`src/rtl/extender_scheduler.sv`:
```
// extender_scheduler: latches one hasher batch and streams one range-checked fragment per handshake
module extender_scheduler #(
  parameter int BASE_LEN      = 4,
  parameter int MEM_LEN       = 128,
  parameter int FRAG_LEN      = 8,
  parameter int INDICES_COUNT = 2,
  parameter int INDICE_LEN    = 5,
  localparam int SLOT_W       = INDICES_COUNT > 1 ? $clog2(INDICES_COUNT) : 1
)(
  input  logic                                clk,
  input  logic                                rst_n,
  input  logic                                in_valid,
  output logic                                in_ready,
  input  logic [MEM_LEN-1:0]                  in_memory,
  input  logic [INDICES_COUNT*INDICE_LEN-1:0] in_indices,
  input  logic [INDICES_COUNT-1:0]            in_mask,
  output logic                                out_valid,
  input  logic                                out_ready,
  output logic [FRAG_LEN*BASE_LEN-1:0]        out_frag,
  output logic [SLOT_W-1:0]                   out_slot,
  output logic                                out_oob,
  output logic                                out_last,
  output logic                                busy,
  output logic [15:0]                         frag_count
);
  localparam int MEM_BASES = MEM_LEN / BASE_LEN;
  localparam int RW        = INDICE_LEN + 1;
  localparam int FW        = FRAG_LEN * BASE_LEN;

  typedef enum logic {IDLE, EMIT} state_t;

  state_t                                 state_q, state_d;
  logic [MEM_LEN-1:0]                     mem_q;
  logic [INDICES_COUNT-1:0][INDICE_LEN-1:0] idx_q;
  logic [INDICES_COUNT-1:0]               pend_q;
  logic [15:0]                            frag_count_q;
  logic [SLOT_W-1:0]                      slot;
  logic [INDICE_LEN-1:0]                  start;
  logic                                   oob, last, emit, accept, hs;

  // lowest pending slot wins
  always_comb begin
    slot = '0;
    for (int i = INDICES_COUNT - 1; i >= 0; i--) if (pend_q[i]) slot = SLOT_W'(i);
  end

  // one extra bit so idx+FRAG_LEN cannot wrap before the compare
  assign oob    = ({1'b0, idx_q[slot]} + RW'(FRAG_LEN)) > RW'(MEM_BASES);
  assign start  = oob ? INDICE_LEN'(MEM_BASES - FRAG_LEN) : idx_q[slot];
  assign last   = $onehot(pend_q);
  assign emit   = state_q == EMIT;
  assign accept = !emit && in_valid;
  assign hs     = emit && out_ready;

  always_comb begin
    state_d = accept ? ((|in_mask) ? EMIT : IDLE) : (hs && last) ? IDLE : state_q;
  end

  assign in_ready   = !emit;
  assign out_valid  = emit;
  assign busy       = emit;
  assign out_frag   = emit ? FW'(mem_q >> (start * BASE_LEN)) : '0;
  assign out_slot   = emit ? slot : '0;
  assign out_oob    = emit && oob;
  assign out_last   = emit && last;
  assign frag_count = frag_count_q;

  always_ff @(posedge clk or negedge rst_n) begin
    if (!rst_n) begin
      state_q      <= IDLE;
      mem_q        <= '0;
      idx_q        <= '0;
      pend_q       <= '0;
      frag_count_q <= '0;
    end else begin
      state_q <= state_d;
      if (accept) begin
        mem_q  <= in_memory;
        idx_q  <= in_indices;
        pend_q <= in_mask;
      end else if (hs) begin
        pend_q       <= pend_q & ~(INDICES_COUNT'(1) << slot);
        frag_count_q <= frag_count_q + 16'd1;
      end
    end
  end
endmodule
```
`config.mk`:
```
export PLATFORM = asap7
export DESIGN_NAME = extender_scheduler
export DESIGN_NICKNAME = d
export VERILOG_FILES = /design/src/rtl/extender_scheduler.sv
export SDC_FILE = /design/constraint.sdc
export NUM_CORES = 1
export LEC_CHECK = 0
export ABC_AREA = 1
export BUFFER_PORTS_ARGS = -buffer_cell BUFx2_ASAP7_75t_R
export CAP_MARGIN = 20
export CORE_AREA = 1 1 22.4 22.6
export CORNER = BC
export DETAILED_ROUTE_END_ITERATION = 16
export DIE_AREA = 0 0 23.4 23.6
export PLACE_DENSITY = 0.68
export SLEW_MARGIN = 10
export SYNTH_ARGS = -nofsm -noshare
export SYNTH_HDL_FRONTEND = slang
export SYNTH_SLANG_ARGS = --single-unit
```
`constraint.sdc`:
```
# times in ps, capacitances in fF
create_clock -name clk -period 420 [get_ports clk]
set_clock_uncertainty 20 [all_clocks]
set_input_delay 0 -clock clk [delete_from_list [all_inputs] [get_ports clk]]
set_output_delay 0 -clock clk [all_outputs]
set_load 0.5 [all_outputs]
```
`asap7_excerpts/config.mk`:
```
# Some lines of asap7/config.mk
# A value set with ?= is a default, which the design's own settings replace.
export DONT_USE_CELLS          = *x1p*_ASAP7* *xp*_ASAP7*
export DONT_USE_CELLS          += SDF* ICG*
export MIN_ROUTING_LAYER       ?= M2
export MIN_CLK_ROUTING_LAYER   ?= M4
export MAX_ROUTING_LAYER       ?= M7
```
`asap7_excerpts/tech.lef`:
```
# Some lines of asap7/lef/asap7_tech_1x_201209.lef
LAYER M1
  TYPE ROUTING ;
  DIRECTION VERTICAL ;
  PITCH 0.036 ;
  WIDTH 0.018 ;
END M1
LAYER M2
  TYPE ROUTING ;
  DIRECTION HORIZONTAL ;
  WIDTH 0.018 ;
  PITCH 0.045 0.036 ;
END M2
LAYER M3
  TYPE ROUTING ;
  DIRECTION VERTICAL ;
  PITCH 0.036 ;
  WIDTH 0.018 ;
END M3
LAYER M4
  TYPE ROUTING ;
  DIRECTION HORIZONTAL ;
  PITCH 0.048 ;
  WIDTH 0.024 ;
END M4
LAYER M5
  TYPE ROUTING ;
  DIRECTION VERTICAL ;
  PITCH 0.048 ;
  WIDTH 0.024 ;
END M5
LAYER M6
  TYPE ROUTING ;
  DIRECTION HORIZONTAL ;
  PITCH 0.064 ;
  WIDTH 0.032 ;
END M6
LAYER M7
  TYPE ROUTING ;
  DIRECTION VERTICAL ;
  PITCH 0.064 ;
  WIDTH 0.032 ;
  TYPE ROUTING ;
  DIRECTION VERTICAL ;
END M7
# Some lines of asap7/lef/asap7sc7p5t_28_R_1x_220121a.lef
SITE asap7sc7p5t
  CLASS CORE ;
  SIZE 0.054 BY 0.270 ;
END asap7sc7p5t
```
`asap7_excerpts/setRC.tcl`:
```
# Some lines of asap7/setRC.tcl
# kohm/um and fF/um, for estimates until the routed wires are extracted.
set_layer_rc -layer M2 -resistance 4.62311E-02 -capacitance 1.84542E-01
set_layer_rc -layer M3 -resistance 3.63251E-02 -capacitance 1.53955E-01
set_layer_rc -layer M4 -resistance 2.03083E-02 -capacitance 1.89434E-01
set_layer_rc -layer M5 -resistance 1.93005E-02 -capacitance 1.71593E-01
set_layer_rc -layer M6 -resistance 1.18619E-02 -capacitance 1.76146E-01
set_layer_rc -layer M7 -resistance 1.25311E-02 -capacitance 1.47030E-01
set_wire_rc -signal -resistance 3.23151E-02 -capacitance 1.73323E-01
set_wire_rc -clock -resistance 5.13971E-02 -capacitance 1.44549E-01
```
`asap7_excerpts/cells.lib`:
```
/* Parts of the Liberty data used for synthesis and timing (excerpt, values as in the source).
   Cells: for some kinds of gate, the type with the most total area after synthesis (run 1). It also
   covers part of the worst setup path after layout (run 1). Delay tables are given for some arcs of
   that path. Where several tables fit an arc's edges, the slowest sets its delay; tables that set
   no delay on this path are left out. All files have the units and conditions of the first. Other
   cells, attributes and tables are omitted. */
/* asap7/lib/NLDM/asap7sc7p5t_AO_RVT_FF_nldm_211120.lib.gz */
library (asap7sc7p5t_AO_RVT_FF_nldm_211120) {
  delay_model : table_lookup;
  capacitive_load_unit (1,ff);
  leakage_power_unit : "1pW";
  time_unit : "1ps";
  voltage_unit : "1V";
  input_threshold_pct_fall : 50;
  input_threshold_pct_rise : 50;
  nom_temperature : 0;
  nom_voltage : 0.77;
  output_threshold_pct_fall : 50;
  output_threshold_pct_rise : 50;
  slew_lower_threshold_pct_fall : 10;
  slew_lower_threshold_pct_rise : 10;
  slew_upper_threshold_pct_fall : 90;
  slew_upper_threshold_pct_rise : 90;
  operating_conditions (PVT_0P77V_0C) {
    process : 1;
    temperature : 0;
    voltage : 0.77;
  }
  lu_table_template (delay_template_7x7_x1) {
    variable_1 : input_net_transition;
    variable_2 : total_output_net_capacitance;
  }
  cell (AOI21x1_ASAP7_75t_R) {
    area : 0.11664;
    leakage_power () {
      value : 80.7926;
    }
    pin (Y) {
      direction : output;
      function : "(!A1 * !B) + (!A2 * !B)";
      timing () {
        related_pin : "B";
        timing_sense : negative_unate;
        timing_type : combinational;
        when : "(A1 * !A2)";
        cell_rise (delay_template_7x7_x1) {
          index_1 ("5, 10, 20, 40, 80, 160, 320");
          index_2 ("0.36, 0.72, 1.44, 2.88, 5.76, 11.52, 23.04");
          values ( \
            "6.58224, 7.57425, 9.47029, 13.229, 20.5693, 35.1955, 64.3612", \
            "8.05003, 9.04459, 10.9626, 14.6989, 22.0752, 36.696, 65.8836", \
            "10.1169, 11.4443, 13.8547, 17.8818, 25.2913, 39.8242, 68.9943", \
            "12.9424, 14.6526, 17.8209, 23.0963, 31.6689, 46.3363, 75.462", \
            "16.785, 19.029, 23.0274, 29.9133, 41.2563, 59.0409, 88.1461", \
            "22.3696, 25.2988, 30.3598, 39.3327, 54.1722, 77.5126, 113.554", \
            "30.5717, 34.2711, 40.972, 52.4448, 71.599, 102.22, 149.492" \
          );
        }
      }
    }
    pin (A1) {
      direction : input;
      capacitance : 1.23979;
    }
    pin (A2) {
      direction : input;
      capacitance : 1.08977;
    }
    pin (B) {
      direction : input;
      capacitance : 1.24162;
    }
  }
}
/* asap7/lib/NLDM/asap7sc7p5t_INVBUF_RVT_FF_nldm_220122.lib.gz */
library (asap7sc7p5t_INVBUF_RVT_FF_nldm_211120) {
  lu_table_template (delay_template_7x7_x1) {
    variable_1 : input_net_transition;
    variable_2 : total_output_net_capacitance;
  }
  cell (BUFx2_ASAP7_75t_R) {
    area : 0.0729;
    pin (Y) {
      direction : output;
      function : "A";
      timing () {
        related_pin : "A";
        timing_sense : positive_unate;
        timing_type : combinational;
        cell_rise (delay_template_7x7_x1) {
          index_1 ("5, 10, 20, 40, 80, 160, 320");
          index_2 ("1.44, 2.88, 5.76, 11.52, 23.04, 46.08, 92.16");
          values ( \
            "12.833, 15.1458, 19.2469, 27.0069, 42.2618, 72.6543, 133.354", \
            "14.375, 16.6819, 20.7855, 28.5441, 43.7948, 74.1835, 134.892", \
            "17.1077, 19.4002, 23.4934, 31.2509, 46.5124, 76.8973, 137.61", \
            "20.8177, 23.184, 27.2907, 35.1222, 50.3904, 80.7705, 141.482", \
            "25.6039, 28.1015, 32.3042, 40.0777, 55.4388, 85.8452, 146.558", \
            "31.6728, 34.398, 38.8072, 46.5747, 61.8341, 92.0182, 152.527", \
            "38.4882, 41.6179, 46.4592, 54.3858, 69.8277, 100.137, 160.306" \
          );
        }
      }
    }
    pin (A) {
      direction : input;
      capacitance : 0.577042;
    }
  }
}
/* asap7/lib/NLDM/asap7sc7p5t_OA_RVT_FF_nldm_211120.lib.gz */
library (asap7sc7p5t_OA_RVT_FF_nldm_211120) {
  cell (OAI21x1_ASAP7_75t_R) {
    area : 0.11664;
    leakage_power () {
      value : 91.5746;
    }
    pin (Y) {
      direction : output;
      function : "(!A1 * !A2) + (!B)";
    }
    pin (A1) {
      direction : input;
      capacitance : 1.23921;
    }
    pin (A2) {
      direction : input;
      capacitance : 1.07892;
    }
    pin (B) {
      direction : input;
      capacitance : 1.37889;
    }
  }
}
/* asap7/lib/NLDM/asap7sc7p5t_SIMPLE_RVT_FF_nldm_211120.lib.gz */
library (asap7sc7p5t_SIMPLE_RVT_FF_nldm_250407) {
  lu_table_template (delay_template_7x7) {
    variable_1 : input_net_transition;
    variable_2 : total_output_net_capacitance;
  }
  cell (NAND2x1_ASAP7_75t_R) {
    area : 0.08748;
    cell_leakage_power : 73.0228;
    leakage_power () {
      value : 73.0228;
    }
    pin (Y) {
      direction : output;
      function : "(!A) + (!B)";
    }
    pin (A) {
      direction : input;
      capacitance : 1.07898;
    }
    pin (B) {
      direction : input;
      capacitance : 1.08055;
    }
  }
  cell (NOR2x1_ASAP7_75t_R) {
    area : 0.08748;
    pin (Y) {
      direction : output;
      function : "(!A * !B)";
      timing () {
        related_pin : "A";
        timing_sense : negative_unate;
        timing_type : combinational;
        cell_rise (delay_template_7x7) {
          index_1 ("5, 10, 20, 40, 80, 160, 320");
          index_2 ("0.72, 1.44, 2.88, 5.76, 11.52, 23.04, 46.08");
          values ( \
            "6.86443, 8.7756, 12.5136, 19.903, 34.6269, 64.0376, 122.84", \
            "8.09743, 10.0696, 13.8263, 21.2394, 35.9857, 65.4102, 124.214", \
            "9.68593, 12.0373, 16.2116, 23.694, 38.4751, 67.9067, 126.715", \
            "11.8207, 14.7139, 19.708, 28.227, 43.2802, 72.8003, 131.671", \
            "14.3046, 18.1744, 24.5239, 34.8944, 52.2046, 82.3969, 141.324", \
            "17.0951, 22.3245, 30.7872, 44.084, 65.2124, 100.05, 160.623", \
            "20.6172, 27.5904, 38.7637, 56.2782, 83.3718, 126.063, 195.986" \
          );
        }
      }
    }
    pin (A) {
      direction : input;
      capacitance : 1.08944;
    }
    pin (B) {
      direction : input;
      capacitance : 1.10419;
    }
  }
}
/* asap7/lib/NLDM/asap7sc7p5t_SEQ_RVT_FF_nldm_220123.lib */
library (asap7sc7p5t_SEQ_RVT_FF_nldm_220123) {
  cell (DFFASRHQNx1_ASAP7_75t_R) {
    area : 0.37908;
    leakage_power () {
      value : 190.671;
    }
    pin (QN) {
      direction : output;
      function : "IQN";
    }
    pin (CLK) {
      direction : input;
      capacitance : 0.503152;
    }
    pin (D) {
      direction : input;
      capacitance : 0.623429;
    }
    pin (RESETN) {
      direction : input;
      capacitance : 0.802909;
    }
    pin (SETN) {
      direction : input;
      capacitance : 1.16446;
    }
    ff (IQN,IQNN) {
      clear : "!SETN";
      clocked_on : "CLK";
      next_state : "!D";
      preset : "!RESETN";
    }
  }
}
```
After elaboration in Yosys (flattened, before gate mapping)
Index checks and enable logic that the tools add are counted.
{"block": "classes", "bitwise_logic": 3, "add_sub_neg": 3, "reduce_logical": 10, "eq_ne": 1, "magnitude_cmp": 2, "div": 0, "n_mux": 12, "n_shift": 2, "mul": 0}
{"operator": "128-bit by 7-bit >> shifter with 32-bit output", "n": 1}
{"operator": "32-bit 2-to-1 mux", "n": 1}
{"operator": "16-bit by 1-bit adder with 16-bit output, second input constant", "n": 1}
{"operator": "5-bit 2-to-1 mux", "n": 3}
{"operator": "5-bit by 4-bit adder with 6-bit output, second input constant", "n": 1}
{"operator": "6-bit > comparator, second input constant", "n": 1}
{"operator": "1-bit 2-to-1 mux", "n": 6}
{"operator": "1-bit logical AND", "n": 5}
{"operator": "2-bit 2-to-1 mux", "n": 2}
{"operator": "2-bit nonzero test", "n": 2}
{"operator": "1-bit by 1-bit adder with 2-bit output", "n": 1}
{"operator": "2-bit bitwise AND", "n": 1}
{"operator": "2-bit by 1-bit equality test with 1-bit output, second input constant", "n": 1}
{"operator": "1-bit by 2-bit < comparator with 1-bit output, second input constant", "n": 1}
{"operator": "2-bit NOT", "n": 1}
{"operator": "2-bit AND reduction", "n": 1}
{"operator": "2-bit OR reduction", "n": 1}
{"operator": "1-bit by 1-bit << shifter with 2-bit output, first input constant", "n": 1}
{"operator": "1-bit logical NOT", "n": 1}
{"operator": "1-bit NOT", "n": 1}
{"block": "totals", "mem_bits_rw": 0, "n_memories": 0, "reg_bits": 157, "wordCells": 39, "latchBits": 0, "output_inout_bits": 54, "in_bits": 144, "rom_bits": 0}

Logic depth before layout (Yosys ltp)
Gate-level depths: netlist (run 1).
{"block": "logic_depth", "depth_word": 9, "mapped_depth": 14, "depth_no_buf": 11}

Worst setup path before layout (run 1)
Ideal clock, no wire load.
{"block": "synth_timing", "kind": "register to output", "from": "register pend_q[1]", "to": "output port out_frag[4]", "required_ps": 400.0, "stages_incl_launch_ff": 14, "arrival_ps": 234.6, "slack_ps": 165.4, "path_cell_list": "DFFASRHQNx1 BUFx6f INVx4 NAND3x1 NAND2x2 OAI21x1 BUFx3 BUFx2 NAND2x1 AOI21x1 OAI21x1 AOI21x1 NOR2x1 NOR2x1"}
{"block": "synth_between", "elab_chain_cells": 9}
{"element": "start: declaration", "line": "35", "text": "logic [INDICES_COUNT-1:0] pend_q;"}
{"element": "start signal: assignment", "line": "80", "text": "pend_q <= in_mask;"}
{"element": "start signal: assignment", "line": "82", "text": "pend_q <= pend_q & ~(INDICES_COUNT'(1) << slot);"}
{"element": "1-bit 2-to-1 mux (*) (2 in a row)", "line": "44", "text": "for (int i = INDICES_COUNT - 1; i >= 0; i--) if (pend_q[i]) slot = SLOT_W'(i);"}
{"element": "5-bit 2-to-1 mux (not written as such) (*) (2 in a row)", "line": "48, 49"}
{"element": "5-bit by 4-bit adder with 6-bit output", "line": "48", "text": "assign oob = ({1'b0, idx_q[slot]} + RW'(FRAG_LEN)) > RW'(MEM_BASES);"}
{"element": "6-bit > comparator", "line": "48"}
{"element": "5-bit 2-to-1 mux (*)", "line": "49", "text": "assign start = oob ? INDICE_LEN'(MEM_BASES - FRAG_LEN) : idx_q[slot];"}
{"element": "128-bit by 7-bit >> shifter with 32-bit output (*)", "line": "62", "text": "assign out_frag = emit ? FW'(mem_q >> (start * BASE_LEN)) : '0;"}
{"element": "32-bit 2-to-1 mux (*)", "line": "62"}
{"element": "end: declaration", "line": "19", "text": "output logic [FRAG_LEN*BASE_LEN-1:0] out_frag,"}
Every way passes the cells marked *; elsewhere a longest branch is shown, timed or not. The select of a mux whose other input is x is not followed.

Worst setup path after layout (run 1)
{"block": "layout_timing", "from": "register pend_q[1]", "to": "output port out_frag[31]"}
Same word-level chain as after synthesis.

Use of the excerpt's cells after synthesis (run 1)
{"cell_type": "DFFASRHQNx1", "n": 157, "area_um2": 59.516}
{"cell_type": "AOI21x1", "n": 290, "area_um2": 33.826}
{"cell_type": "OAI21x1", "n": 276, "area_um2": 32.193}
{"cell_type": "NAND2x1", "n": 254, "area_um2": 22.220}
{"cell_type": "NOR2x1", "n": 100, "area_um2": 8.748}
{"cell_type": "BUFx2", "n": 78, "area_um2": 5.686}
{"cell_type": "other types (24)", "n": 596, "area_um2": 50.345}
{"cell_type": "all cells", "n": 1751, "area_um2": 212.533}

Slew, load and delay along the final worst setup path (run 1)
With extracted wires. A load is pins plus wire; the timer also models wire resistance, so a delay can differ from the table's value at that load.
{"block": "layout_path_start", "kind": "register to output", "launch_clock_arrival_ps": 62.9}
{"cell_type": "DFFASRHQNx1", "arc": "CLK -> QN", "edges": "rise -> fall", "input_wire_delay_ps": 0.0, "in_slew_ps": 10.4, "load_cap_fF": 3.59, "arc_delay_ps": 50.6, "out_arrival_ps": 113.6}
{"cell_type": "BUFx3", "arc": "A -> Y", "edges": "fall -> fall", "input_wire_delay_ps": 0.2, "in_slew_ps": 31.2, "load_cap_fF": 5.92, "arc_delay_ps": 23.7, "out_arrival_ps": 137.5}
{"cell_type": "OAI21x1", "arc": "A1 -> Y", "edges": "fall -> rise", "input_wire_delay_ps": 0.6, "in_slew_ps": 14.4, "load_cap_fF": 1.57, "arc_delay_ps": 12.6, "out_arrival_ps": 150.7}
{"cell_type": "OAI21x1", "arc": "B -> Y", "edges": "rise -> fall", "input_wire_delay_ps": 0.1, "in_slew_ps": 16.2, "load_cap_fF": 3.84, "arc_delay_ps": 16.0, "out_arrival_ps": 166.8}
{"cell_type": "NAND2x2", "arc": "B -> Y", "edges": "fall -> rise", "input_wire_delay_ps": 0.3, "in_slew_ps": 25.4, "load_cap_fF": 2.95, "arc_delay_ps": 14.1, "out_arrival_ps": 181.3}
{"cell_type": "NAND2x2", "arc": "B -> Y", "edges": "rise -> fall", "input_wire_delay_ps": 0.3, "in_slew_ps": 16.1, "load_cap_fF": 7.73, "arc_delay_ps": 14.6, "out_arrival_ps": 196.1}
{"cell_type": "BUFx12f", "arc": "A -> Y", "edges": "fall -> fall", "input_wire_delay_ps": 0.8, "in_slew_ps": 23.6, "load_cap_fF": 96.27, "arc_delay_ps": 21.2, "out_arrival_ps": 218.0}
{"cell_type": "AOI21x1", "arc": "B -> Y", "edges": "fall -> rise", "input_wire_delay_ps": 76.2, "in_slew_ps": 239.8, "load_cap_fF": 2.59, "arc_delay_ps": 43.7, "out_arrival_ps": 337.9}
{"cell_type": "OAI21x1", "arc": "A2 -> Y", "edges": "rise -> fall", "input_wire_delay_ps": 0.4, "in_slew_ps": 55.5, "load_cap_fF": 1.16, "arc_delay_ps": 12.5, "out_arrival_ps": 350.7}
{"cell_type": "AOI21x1", "arc": "A2 -> Y", "edges": "fall -> rise", "input_wire_delay_ps": 0.1, "in_slew_ps": 16.0, "load_cap_fF": 2.04, "arc_delay_ps": 13.4, "out_arrival_ps": 364.3}
{"cell_type": "OAI21x1", "arc": "A2 -> Y", "edges": "rise -> fall", "input_wire_delay_ps": 0.4, "in_slew_ps": 49.7, "load_cap_fF": 1.77, "arc_delay_ps": 13.9, "out_arrival_ps": 378.6}
{"cell_type": "NOR2x1", "arc": "A -> Y", "edges": "fall -> rise", "input_wire_delay_ps": 0.3, "in_slew_ps": 32.7, "load_cap_fF": 2.55, "arc_delay_ps": 17.0, "out_arrival_ps": 395.9}
{"cell_type": "BUFx2", "arc": "A -> Y", "edges": "rise -> rise", "input_wire_delay_ps": 0.9, "in_slew_ps": 22.3, "load_cap_fF": 0.77, "arc_delay_ps": 16.4, "out_arrival_ps": 413.3}
{"block": "layout_path_end", "arrival_ps": 413.3, "required_ps": 400.0, "slack_ps": -13.3}

==> reports/metrics.yaml, run 1 <==
rsz0062_at_grt: "no"
m2_usage: 0.315
io_buffers: 197
dieArea_um2: 552
via_count: 21700
cp-start-kind: "flip-flop"
insertion_delay_ps: 64
relSlewSlack: 0.130
clock_path_buffers: 2
n_antenna_cell: 0
rows: 79
grt_overflow: 0
post-route-period-util: 1.03
worst_slew_pin_slew_ps: 278
grt-busiest-layer: "M2"
cp_max_fo: 67
grt_max_degree: 139
synth-seq-area-share: 0.280
cts_made_buffers: 17
totalWireLength_mm: 7.05
tritoncts: "done"
synth_top_area_share: 0.280
startpoint: "pend_q[1]"
initial_core_util: 0.467
crit_arrival_ps: 413
nFillCells: 2299
multi_input_comb_area_um2: 135
violations: "hold timing, setup timing"
drt-initial-drc-count: 388
finalNetCount: 3103
post-route-util: 0.677
synth_area_leaders: "DFFASRHQNx1, AOI21x1, OAI21x1"
synth_cell_types: 30
fmax_ghz: 2.31
outcome: "finished with violations"
syn_avg_cell_area_um2: 0.121
cts.sinks: 157
ff_latch_area_um2: 59.5
fp.dieW_um: 23.4
setup_viol: 30
dp_hpwl_mm: 4.62
netlist_instances: 1751
postPlaceCellArea_um2: 232
slew_viol_final: 0
dr.pass1.iters: 4
core_um2: 455
post-place-ws_ps: 56.9
postRouteAntennaNets: 0
hp-start: "in_memory[123]"
cts_max_level: 4
die_h_um: 23.6
final_area_um2: 308
hold_slack_ps: -6.48
min_period_ps: 433
syn_area_um2: 213
worst_setup_path_end_kind: "output pin"
clk_pin_slew_ps: 11
gp_congestion: 0.649
grt.total_usage: 0.136
grt_pass1_vias: 17700
r2r_start: "busy"
setup.worst_path.class: "reg -> out"
fin_ws_ps: -13.3
yosys_warnings: 1
grt_pass1_wl_mm: 9.55
cp_data_required_time_ps: 400
clockRootBuffer: "BUFx8"
routedWlPerCell_um: 2.25
ioPinCount: 198
ys_seq_elements: 157
synth_top_area_cell: "DFFASRHQNx1"
route.detailed.drc: 0
drv_cap: 0
min_path_type: "in -> reg"
drive_gt1_frac: 0.424
m3_usage: 0.276
syn_to_final_growth_pct: 45.0
use_m4: 0.0385
via_per_inst: 6.94
final_hold_viol_count: 31
==> metal layers <==
layer / wire, um / part of all wire
M2: 2380 / 0.34
M3: 3630 / 0.51
M4: 803 / 0.11
M5: 232 / 0.033
M6: 0 / 0
M7: 0 / 0
==> Yosys cell counts (all sizes together) <==
cell         n
OR4          1
XNOR2        1
AO32         2
NOR2       100
AND3       140
INV        158
XOR2        10
OR3          1
NAND2      266
OAI21      276
BUF        140
OR2          1
AOI21      290
TIEHI        1
AND2         9
AND4         3
AO21       155
NAND3       35
DFFASRHQN  157
AND5         2
OA21         3
==> timing repair <==
| action | in CTS | in global routing |
|---|---|---|
| gates cloned | 0 | 1 |
| pin swaps | 0 | 5 |
| setup buffers | 4 | 8 |
| hold buffers | 442 | 473 |
| gates resized for setup | 0 | 20 |
| hold endpoints to repair | 312 | 158 |
| endpoints found under the setup margin | 30 | 32 |
==> metrics by stage <==
stage	setup TNS (ps)	std cells	hold slack (ps)
final	-247	3128	-6.48
after global routing	0	3128	-7.30
after CTS	0	2646	-60.9
after detailed placement	0	2170	-5.44
after global placement	0	2169	-5.18
after floorplan	0	1907	-36.9
==> cell usage in the layout (no fill, tap or decap), types with 23 or more instances in the layout <==
cell type,n
NAND2x2,25
AND3x1,140
AO21x1,155
BUFx6f,23
TIEHIx1,157
OAI21x1,276
NAND2x1,241
NAND3x1,35
BUFx3,35
NOR2x1,100
DFFASRHQNx1,157
INVx1,152
BUFx2,1112
AOI21x1,290
==> worst max-delay path, cell delays in order, from the launching register on <==
cell and delay [ps]:
DFFASRHQNx1 51, BUFx3 24, OAI21x1 13, OAI21x1 16
NAND2x2 14, NAND2x2 15, BUFx12f 21, AOI21x1 44
OAI21x1 12, AOI21x1 13, OAI21x1 14, NOR2x1 17
BUFx2 16
==> registers in the layout (all words and copies together), names as in the netlist <==
name / count
frag_count: 16
pend_q: 2
mem_q: 128
idx_q: 10
busy: 1
==> cell type report <==
class,count,area share
Clock inverter,8,0.00227
Timing Repair Buffer,1173,0.287
Clock buffer,22,0.0199
Tap cell,158,0.0149
Tie cell,157,0.0223
Sequential cell,157,0.193
Inverter,158,0.0230
Multi-Input combinational cell,1295,0.437
==> path summary, 6_finish.rpt <==
kind	to	slack, ps	depth (start not counted)
worst max register to register	mem_q[87]	128	5
max in group asynchronous	mem_q[118]	266	12
worst max-delay path	out_frag[31]	-13	12
worst min-delay path	mem_q[123]	-6	8
worst min register to register	frag_count[12]	20	1
min in group asynchronous	mem_q[81]	21	10
==> kinds of logic after synthesis <==
kind of cell	after synthesis	share of synthesized area
AOI/OAI and AO/OA	726	0.377
other	1	0.000206
and+or+nand+nor	558	0.246
xor gates and xnor gates	11	0.00830
buffers and inverters	298	0.0890
DFF	157	0.280
Power of run 1 is left out: the tool's default activity adds up to more than one toggle a clock period on the data nets, which glitch-free logic cannot reach.
==> run 2, diff against run 1 <==
- CTS_BUF_LIST: not set -> BUFx4_ASAP7_75t_R
==> reports/metrics.yaml, run 2 (same netlist as run 1, synthesis figures left out) <==
core_um2: 455
cts.sinks: 157
grt.total_usage: 0.136
worst_setup_path_end_kind: "output pin"
crit_arrival_ps: 426
grt_overflow: 0
worst_hold_path.num_cells: 8
fin_ws_ps: -25.9
finalNetCount: 3063
fmax_ghz: 2.24
outcome: "finished with violations"
fp.dieW_um: 23.4
min_to: "pend_q[1]"
clock_path_buffers: 2
die_h_um: 23.6
drv_cap: 0
cts_max_level: 4
slew_viol_final: 0
insertion_delay_ps: 61
setup_viol: 31
rows: 79
grt_pass1_wl_mm: 9.52
cp_data_required_time_ps: 400
violations: "setup timing"
dr.pass1.iters: 4
initial_core_util: 0.467
cp_max_fo: 67
min_path_type: "in -> reg"
r2r_start: "busy"
route.detailed.drc: 0
post-route-period-util: 1.06
grt_max_degree: 139
io_buffers: 197
final_hold_viol_count: 0
via_count: 21600
ioPinCount: 198
syn_to_final_growth_pct: 41.7
top_register: "mem_q"
wl_m4_um: 778
tritoncts: "done"
largest_reg_flops: 128
layout_common_cells: "BUFx2, AOI21x1, OAI21x1, NAND2x1"
routedWlPerCell_um: 2.24
totalWireLength_mm: 6.91
dieArea_um2: 552
postRouteAntennaNets: 0
cp-start-kind: "flip-flop"
clk_pin_slew_ps: 19
r2r_slack_ps: 132
worst_slew_pin_slew_ps: 270
r2r_cells: 5
nFillCells: 2350
setup.worst_path.class: "reg -> out"
rsz0062_at_grt: "yes"
relSlewSlack: 0.155
clockRootBuffer: "BUFx4"
wl_m3_mm: 3.52
timing.rr.end: "mem_q[27]"
n_antenna_cell: 0
gp_congestion: 0.649
cts_made_buffers: 17
dp_hpwl_mm: 4.62
via_per_inst: 6.99
hold_slack_ps: 8.51
wl_m2_mm: 2.38
drive_gt1_frac: 0.416
min_period_ps: 446
drt-initial-drc-count: 349
hp-start: "in_mask[1]"
layout_commonest_cell: "BUFx2"
grt_pass1_vias: 17600
[run 2: changes by cell type in the layout (fill, tap and decap cells not counted), moves of 4 or more]
cell / before / now
BUFx4: 0 / 18
BUFx8: 5 / 0
INVx2: 3 / 7
BUFx2: 1112 / 1071
BUFx16f: 18 / 2
[run 2: worst max-delay path by stage]
stage / endpoint / cells after the start / start
2_1_floorplan: out_frag[4] / 13 / pend_q[1]
3_3_place_gp: out_frag[15] / 12 / pend_q[0]
3_5_place_dp: out_frag[27] / 12 / pend_q[1]
4_1_cts: out_frag[27] / 13 / pend_q[0]
5_1_grt: out_frag[19] / 13 / pend_q[1]
6_report: out_frag[31] / 12 / pend_q[1]
[run 2: repair_timing]
| item | 4_1_cts | 5_1_grt |
|---|---|---|
| setup endpoints to repair | 32 | 32 |
| setup buffers | 4 | 9 |
| hold buffers | 445 | 430 |
| pin swaps | 0 | 5 |
| gates resized for setup | 0 | 18 |
| endpoints found under the hold margin | 313 | 155 |
[run 2: layer usage]
layer	vias up	track usage
M5	2	0.0362
M3	1537	0.274
M4	177	0.0386
M1	8062	-
M6	0	0
M2	11800	0.316
M7	-	0
[run 2: layout make-up]
cell class | instances | area [um2] | share of cell area
clock buffer | 18 | 1.84 | 0.00610
clock inverter | 12 | 0.933 | 0.00310
inverter | 158 | 7.09 | 0.0235
multi-input combinational | 1295 | 135 | 0.448
sequential | 157 | 59.5 | 0.198
tap | 158 | 4.61 | 0.0153
tie | 157 | 6.87 | 0.0228
timing repair buffer | 1133 | 85.4 | 0.284
[run 2: metrics by stage]
stage / utilization / worst slack [ps] / cell area (um2) / cells / setup TNS, ps
final: 0.662 / -25.9 / 301 / 3088 / -536
after global routing: 0.662 / -1.94 / 301 / 3088 / -1.94
after CTS: 0.589 / 18.0 / 268 / 2649 / 0
after detailed placement: 0.511 / 56.9 / 232 / 2170 / 0
after global placement: 0.510 / 65.8 / 232 / 2169 / 0
after floorplan: - / 165 / 219 / 1907 / 0
[run 2: critical path: stages (launching register included)]
cell and delay, ps:
DFFASRHQNx1 53, BUFx3 24, OAI21x1 12, OAI21x1 16, NAND2x2 14, NAND2x2 13, BUFx10 25, AOI21x1 45
OAI21x1 13, AOI21x1 13, OAI21x1 14, NOR2x1 19, BUFx2 17
Power of run 2 is left out for the same reason.
